File: config.mk
export PLATFORM = ihp-sg13g2
export DESIGN_NAME = ion_stream_arbiter
export DESIGN_NICKNAME = d
export VERILOG_FILES = /design/src/rtl/ion_stream_arbiter.sv
export SDC_FILE = /design/constraint.sdc
export NUM_CORES = 2
export LEC_CHECK = 0
export ABC_AREA = 1
export BUFFER_PORTS_ARGS = -buffer_cell sg13g2_buf_2
export CORE_MARGIN = 20
export CORE_UTILIZATION = 60
export CTS_BUF_LIST = sg13g2_buf_4
export DETAILED_ROUTE_END_ITERATION = 16
export PLACE_DENSITY = 0.87
export SKIP_LAST_GASP = 1
export SLEW_MARGIN = 20
export SYNTH_ARGS = -nofsm -noshare
export SYNTH_HDL_FRONTEND = slang
export SYNTH_SLANG_ARGS = --single-unit
export TNS_END_PERCENT = 50
File: constraint.sdc
create_clock -name clock -period 5.4 [get_ports clock]
set_input_delay 0.81 -clock clock [delete_from_list [all_inputs] [get_ports clock]]
set_output_delay 0.81 -clock clock [all_outputs]
set_load 0.05 [all_outputs]
File: src/rtl/ion_stream_arbiter.sv
// ---------------------------------------------------------------------------
// ion_stream_arbiter : round-robin packet arbiter for up to eight sensor streams
// rev 1.0
// ---------------------------------------------------------------------------
`default_nettype none

module ion_stream_arbiter #(
    parameter int NUM_STREAMS = 8,
    parameter int DATA_WIDTH  = 110,
    parameter int ID_WIDTH    = 3
) (
    input  logic                              clock,
    input  logic                              resetn,
    input  logic [NUM_STREAMS-1:0]            sensor_valid,
    input  logic [NUM_STREAMS*DATA_WIDTH-1:0] sensor_data,
    input  logic [NUM_STREAMS-1:0]            stream_enable,
    input  logic                              clear_overflow,
    output logic                              out_valid,
    input  logic                              out_ready,
    output logic [DATA_WIDTH-1:0]             out_data,
    output logic [ID_WIDTH-1:0]               out_stream_id,
    output logic [NUM_STREAMS-1:0]            pending,
    output logic [NUM_STREAMS-1:0]            overflow
);

    typedef enum logic [0:0] {
        IDLE = 1'b0,
        SEND = 1'b1
    } state_t;

    state_t                 state;
    state_t                 state_next;

    logic [DATA_WIDTH-1:0]  hold [NUM_STREAMS];
    logic [ID_WIDTH-1:0]    last_grant;
    logic [ID_WIDTH-1:0]    pick;
    logic [ID_WIDTH:0]      cand;
    logic                   found;
    logic                   load;
    logic                   accept;
    logic [NUM_STREAMS-1:0] eligible;
    logic [NUM_STREAMS-1:0] accept_vec;
    logic [NUM_STREAMS-1:0] pending_eff;
    logic [NUM_STREAMS-1:0] capture;
    logic [NUM_STREAMS-1:0] overrun;

    // A slot being drained this cycle counts as free, so a new packet refills it.
    assign eligible    = pending & stream_enable;
    assign pending_eff = pending & ~accept_vec;
    assign capture     = sensor_valid & stream_enable & ~pending_eff;
    assign overrun     = sensor_valid & stream_enable & pending_eff;

    // Walk from farthest to nearest so the closest hit after last_grant wins.
    always_comb begin
        found = 1'b0;
        pick  = '0;
        cand  = '0;
        for (int k = NUM_STREAMS; k >= 1; k--) begin
            cand = {1'b0, last_grant} + (ID_WIDTH+1)'(k);
            if (cand >= (ID_WIDTH+1)'(NUM_STREAMS)) begin
                cand = cand - (ID_WIDTH+1)'(NUM_STREAMS);
            end
            if (eligible[cand[ID_WIDTH-1:0]]) begin
                found = 1'b1;
                pick  = cand[ID_WIDTH-1:0];
            end
        end
    end

    always_comb begin
        state_next = state;
        load       = 1'b0;
        accept     = 1'b0;
        accept_vec = '0;
        case (state)
            IDLE: begin
                if (found) begin
                    load       = 1'b1;
                    state_next = SEND;
                end
            end
            SEND: begin
                if (out_ready) begin
                    accept                    = 1'b1;
                    accept_vec[out_stream_id] = 1'b1;
                    state_next                = IDLE;
                end
            end
            default: state_next = IDLE;
        endcase
    end

    always_ff @(posedge clock or negedge resetn) begin
        if (!resetn) begin
            state <= IDLE;
        end else begin
            state <= state_next;
        end
    end

    always_ff @(posedge clock or negedge resetn) begin
        if (!resetn) begin
            out_valid     <= 1'b0;
            out_data      <= '0;
            out_stream_id <= '0;
            pending       <= '0;
            overflow      <= '0;
            last_grant    <= ID_WIDTH'(NUM_STREAMS - 1);
        end else begin
            out_valid <= (state_next == SEND);
            pending   <= pending_eff | capture;
            overflow  <= (clear_overflow ? '0 : overflow) | overrun;
            if (load) begin
                out_data      <= hold[pick];
                out_stream_id <= pick;
            end
            if (accept) begin
                last_grant <= out_stream_id;
            end
        end
    end

    always_ff @(posedge clock or negedge resetn) begin
        if (!resetn) begin
            for (int s = 0; s < NUM_STREAMS; s++) begin
                hold[s] <= '0;
            end
        end else begin
            for (int s = 0; s < NUM_STREAMS; s++) begin
                if (capture[s]) begin
                    hold[s] <= sensor_data[s*DATA_WIDTH +: DATA_WIDTH];
                end
            end
        end
    end

endmodule

`default_nettype wire

Word level (Yosys, flattened, before mapping)
Index checks and enable logic that the tools add are counted.

word-level totals
  flip-flop bits (word level) = 1013
  input bits = 900
  output and inout port bits = 130
  word-level logic and storage cells = 115

operators by class
  add/subtract/negate cells = 16
  $lt $le $gt $ge = 19
  multiplexer cells = 54
  bitwise logic cells = 11
  reductions and logical operators = 1

operators by type and width
  kind                                                        count
  binary-select mux 110 bit (select 3 bit)                    1
  two-way mux 110 bit                                         2
  two-way mux 3 bit                                           16
  bitwise AND 8 bit                                           5
  >= comparator 4 bit, second input constant                  9
  less-than comparator 3 x 4 -> 1 bit, second input constant  9
  binary-select mux 1 bit (select 3 bit)                      8
  two-way mux 8 bit                                           3
  subtractor 3 x 1 -> 3 bit, second input constant            8
  two-way mux 1 bit                                           22
  adder 3 x 3 -> 4 bit, second input constant                 4
  NOT 8 bit                                                   2
  OR 8 bit                                                    2
  adder 3 x 2 -> 4 bit, second input constant                 2
  adder 3 x 1 -> 4 bit, second input constant                 1
  adder 3 x 4 -> 4 bit, second input constant                 1
  NOT 3 -> 4 bit                                              1
  demux 1 bit (select 3 bit)                                  1
  >= comparator 3 x 1 -> 1 bit, second input constant         1
  one-hot mux 1 bit (2 select lines)                          1
  logical AND 1 bit                                           1
  NOT 1 bit                                                   1

Logic depth before layout (Yosys ltp)
  depth in word-level cells = 17
  mapped depth = 24
  gate-level depth less buffers = 19

Worst setup path after synthesis
OpenSTA, ideal clock, no wires.

  path type = input to register
  start point = input stream_enable[0]
  end point = register out_data[91]
  setup time = 0.120 ns
  arrival time = 2.133 ns
  data required time = 5.280 ns
  slack = 3.147 ns
  cell stages on the path = 23
  path buffers = 4
  cells stage by stage = nand2_1 -> nand2_1 -> nand2_1 -> nor2_2 -> nor2_1 -> nor2_2 -> nor2_2 -> nand2_2 -> nor2_1 -> nand2_2 -> nand2_2 -> nand2_2 -> nand2_2 -> buf_8 -> nand2_2 -> buf_16 -> buf_16 -> buf_16 -> nand2_1 -> nand3_1 -> nand2_2 -> nand2_2 -> nand3_1

on the way
  cells in the longest elaborated chain, start to end = 15
  elaborated cells on any way between the ends = 39
  those cells by class = mux: 37; bitwise: 2

RTL lines
  item                                                    RTL line  source
  start, declared                                         16        input logic [NUM_STREAMS-1:0] stream_enable,
  bitwise AND 8 bit (*)                                   48        assign eligible = pending & stream_enable;
  binary-select mux 1 bit (select 3 bit)                  63        if (eligible[cand[ID_WIDTH-1:0]]) begin
  two-way mux 1 bit (implied by the code)                 63
  two-way mux 3 bit (8 in a row)                          63
  NOT 3 -> 4 bit (implied by the code)                    114       out_data <= hold[pick];
  binary-select mux 110 bit (select 3 bit)                114
  two-way mux 110 bit (implied by the code) (2 in a row)  114
  end signal, assigned                                    114
  end, declared                                           20        output logic [DATA_WIDTH-1:0] out_data,

Mark *: on every way between the ends. The rest lies on a longest branch, timed or not. The select of a mux whose other input is x is not followed.
A chain may end at the register's enable or synchronous reset.

Worst setup path after layout
  start point = register last_grant[1]
  end point = register out_data[107]

on the way
  cells in the longest elaborated chain, start to end = 17
  elaborated cells on any way between the ends = 70
  those cells by class = add/sub: 16; order compare: 8; mux: 45; bitwise: 1

RTL lines
  item                                                              RTL line  source
  start, declared                                                   35        logic [ID_WIDTH-1:0] last_grant;
  start signal, assigned                                            108       last_grant <= ID_WIDTH'(NUM_STREAMS - 1);
  start signal, assigned                                            118       last_grant <= out_stream_id;
  adder 3 x 4 -> 4 bit                                              59        cand = {1'b0, last_grant} + (ID_WIDTH+1)'(k);
  >= comparator 4 bit or subtractor 3 x 1 -> 3 bit (tied branches)  60, 61
  two-way mux 3 bit                                                 60        if (cand >= (ID_WIDTH+1)'(NUM_STREAMS)) begin
  binary-select mux 1 bit (select 3 bit)                            63
  two-way mux 1 bit (implied by the code)                           63
  two-way mux 3 bit (8 in a row)                                    63
  NOT 3 -> 4 bit (implied by the code)                              114
  binary-select mux 110 bit (select 3 bit)                          114
  two-way mux 110 bit (implied by the code) (2 in a row)            114

Parallel ways exist; a longest one is shown, timed or not. The select of a mux whose other input is x is not followed.

==> flow_summary_export.csv <==
group,metric,value,unit
grt,antenna_found_initial,2,
synth,synth_xor_area_share,0.0634,%
synth,synth_simple_gate_area_share,22.2,%
die,num_rows,102,
die,start_util,60.9,%
synth,synth_nets,6015,
synth,yosys-top-cells-area,"dfrbpq_1 54%, nand3_1 11%, mux2_1 10%",
die,die-area,0.185,mm^2
synth,ys_warn_count,1,
sta,worst_slew_pin_slew,1010,ps
place,routabilityCongestion,0.648,
sta,worst_clock_skew,40.7,ps
sta,hold_viol,0,
sta,rsz0062_at_grt,"false",
outcome,status,"finished with violations",
synth,synth_compound_area_share,4.06,%
clocking,h-tree-depth,5,
cells_and_area,final_util,69.0,%
detailed_routing,routed_wl,253,mm
sta,clock.fmax,263,MHz
cells_and_area,layout-drive-gt1-share,22.4,%
detailed_routing,routed-via-count,45211,
detailed_routing,drcViolationCount,0,
place,dpl.cell_count,6468,
sta,fin_setup_tns,0,ps
clocking,cts_buffers,220,
critical_path,required,5890,ps
synth,netlist_area,0.0916,mm^2
sta,layout_worst_path_cycle_share,70.5,%
critical_path,cp-start-kind,"register",
synth,muxShareOfSynthArea,10.1,%
die,ios,1030,
clocking,cts.sink_count,1013,
place,io_buffers,1029,
flow_run,cap_violations,0,
cells_and_area,fin_cells,6814,
sta,drv_fanout,3,
cells_and_area,nFillCells,6482,
synth,synth_comb_area_leader,"simple AND/OR/NAND/NOR gates",
grt,grt_max_degree,17,
critical_path,crit_arrival,4300,ps
cells_and_area,nNetsFinal,7590,
clocking,cts_setup_buffers,0,
synth,postSynthCellCount,5115,
die,die_x,431,um
clocking,clk_pin_slew,50,ps
sta,holdWs,296,ps
cells_and_area,areaGrowthSynthToFinish,13.4,%
detailed_routing,drtAntennaViolNets,0,
sta,maxSlewHeadroom,59.6,%
detailed_routing,drtPass1Iterations,5,
clocking,cts-root-buf,"buf_4",
place,dp_hpwl,205,mm
sta,drv_slew,0,
detailed_routing,wl_per_cell,37.1,um
outcome,violations,"fanout limit",
detailed_routing,routed_via_density,6.64,
die,coreArea,0.150,mm^2
clocking,cts.path.max_buffers,4,
sta,finalSetupViolCount,0,
grt,grt_util_all_layers,16.9,%
detailed_routing,drt_iter0_markers,3937,
synth,synth_seq_area_share,54.2,%
clocking,cts_resized,0,
critical_path,path_class,"register to register",
grt,grt_pass1_vias,44225,
clocking,clkLatencyLatePin,640,ps
grt,grt_pass1_wl,358,mm
sta,min_period,3810,ps
clocking,hold_buffers,0,
synth,synth_cell_types,28,
hold_path,hp-class,"register to register",
die,die-height,431,um
synth,synth_top_area_share,54.2,%
die,nWellTaps,0,
critical_path,endpoint_kind,"register",
critical_path,cp_max_fo,8,
clocking,cts_tree,"built",
synth,avgSynthCellArea,17.9,um^2
synth,yosys.area.top_type,"dfrbpq_1",
synth,synth_seq_cells,1013,
grt,overflow,0,
cell usage after synthesis, drive strengths merged:
master,count
a21oi,382
and3,1
buf,402
dfrbpq,1013
inv,389
mux2,509
nand2,799
nand2b,54
nand3,1106
nand3b,24
nand4,1
nor2,399
nor2b,4
nor3,1
o21ai,27
xnor2,3
xor2,1
worst paths after layout:
check                                   start             to  slack [ps]  depth (start not counted)
worst max-delay path            last_grant[1]  out_data[107]        1590                         23
worst min-delay path              overflow[2]    overflow[2]         300                          2
worst max register to register  last_grant[1]  out_data[107]        1590                         23
worst min register to register    overflow[2]    overflow[2]         300                          2
max in group asynchronous              resetn       hold[27]        3310                          7
min in group asynchronous              resetn      hold[495]         710                          2
metal layers:
metal	GRT usage, %	up-vias	routed length [um]
Metal5	0.0952	-	917
Metal3	27.7	2581	115000
Metal2	39.7	21463	117000
Metal1	-	21091	-
Metal4	1.39	76	20300
through the flow:
step                area [um^2]  setup WS, ps
finish                   104000          1590
global route             104000          1360
CTS                      104000          1740
detailed placement        99800          1650
global placement          99800          1770
floorplan                 91600          3150
cell families after synthesis:
logic type                after synthesis
AOI/OAI and AO/OA                     409
xor gates and xnor gates                4
buffers and inverters                 791
DFF                                  1013
muxes                                 509
and+or+nand+nor                      2389
area by class of cell:
class / instances / area, um^2 / share of cell area (%)
multi-input cells: 3311 / 33400 / 32.1
inverters: 389 / 2160 / 2.08
flip-flops and latches: 1013 / 49600 / 47.8
repair buffers: 1755 / 14600 / 14.1
diodes: 9 / 49.0 / 0.0472
clock buffers: 231 / 3350 / 3.23
clock inverters: 106 / 644 / 0.620
worst max-delay path, cell delays in order (launching register included):
cell and delay, ps:
dfrbpq_1 300, xnor2_1 490, nand3_1 270, nand2_2 100, nand2_1 90, nand2_2 60
nand3_1 70, nand2_1 60, nand2_2 60, nand2_2 40, nand2_2 50, nand2_2 80
buf_1 210, buf_1 200, buf_1 250, buf_1 220, buf_1 200, buf_1 210
buf_1 190, buf_1 190, nand3_1 120, nand3_1 70, nand3_1 100, nand3_1 60
sequential cells by signal, summed over array words and instances (netlist names):
signal	count
pending	8
hold	880
out_data	110
out_valid	1
overflow	8
last_grant	3
out_stream_id	3
layout by cell type, fill, tap and decap left out:
cell	Yosys	routed
a21oi_1	381	381
a21oi_2	1	1
and3_1	1	1
antennanp	0	9
buf_1	142	714
buf_2	83	1039
buf_4	59	233
dfrbpq_1	1013	1013
inv_1	381	456
inv_2	5	33
inv_4	1	4
inv_8	2	2
mux2_1	509	509
nand2_1	605	605
nand2_2	194	194
nand2b_1	54	54
nand3_1	1106	1106
nand3b_1	24	24
nand4_1	1	1
nor2_1	384	384
nor2_2	15	15
nor2b_1	3	3
nor2b_2	1	1
nor3_1	1	1
o21ai_1	27	27
xnor2_1	3	3
xor2_1	1	1
Power is not shown: default switching activity piles up to over one toggle a cycle in this logic, so the estimate is an artifact.
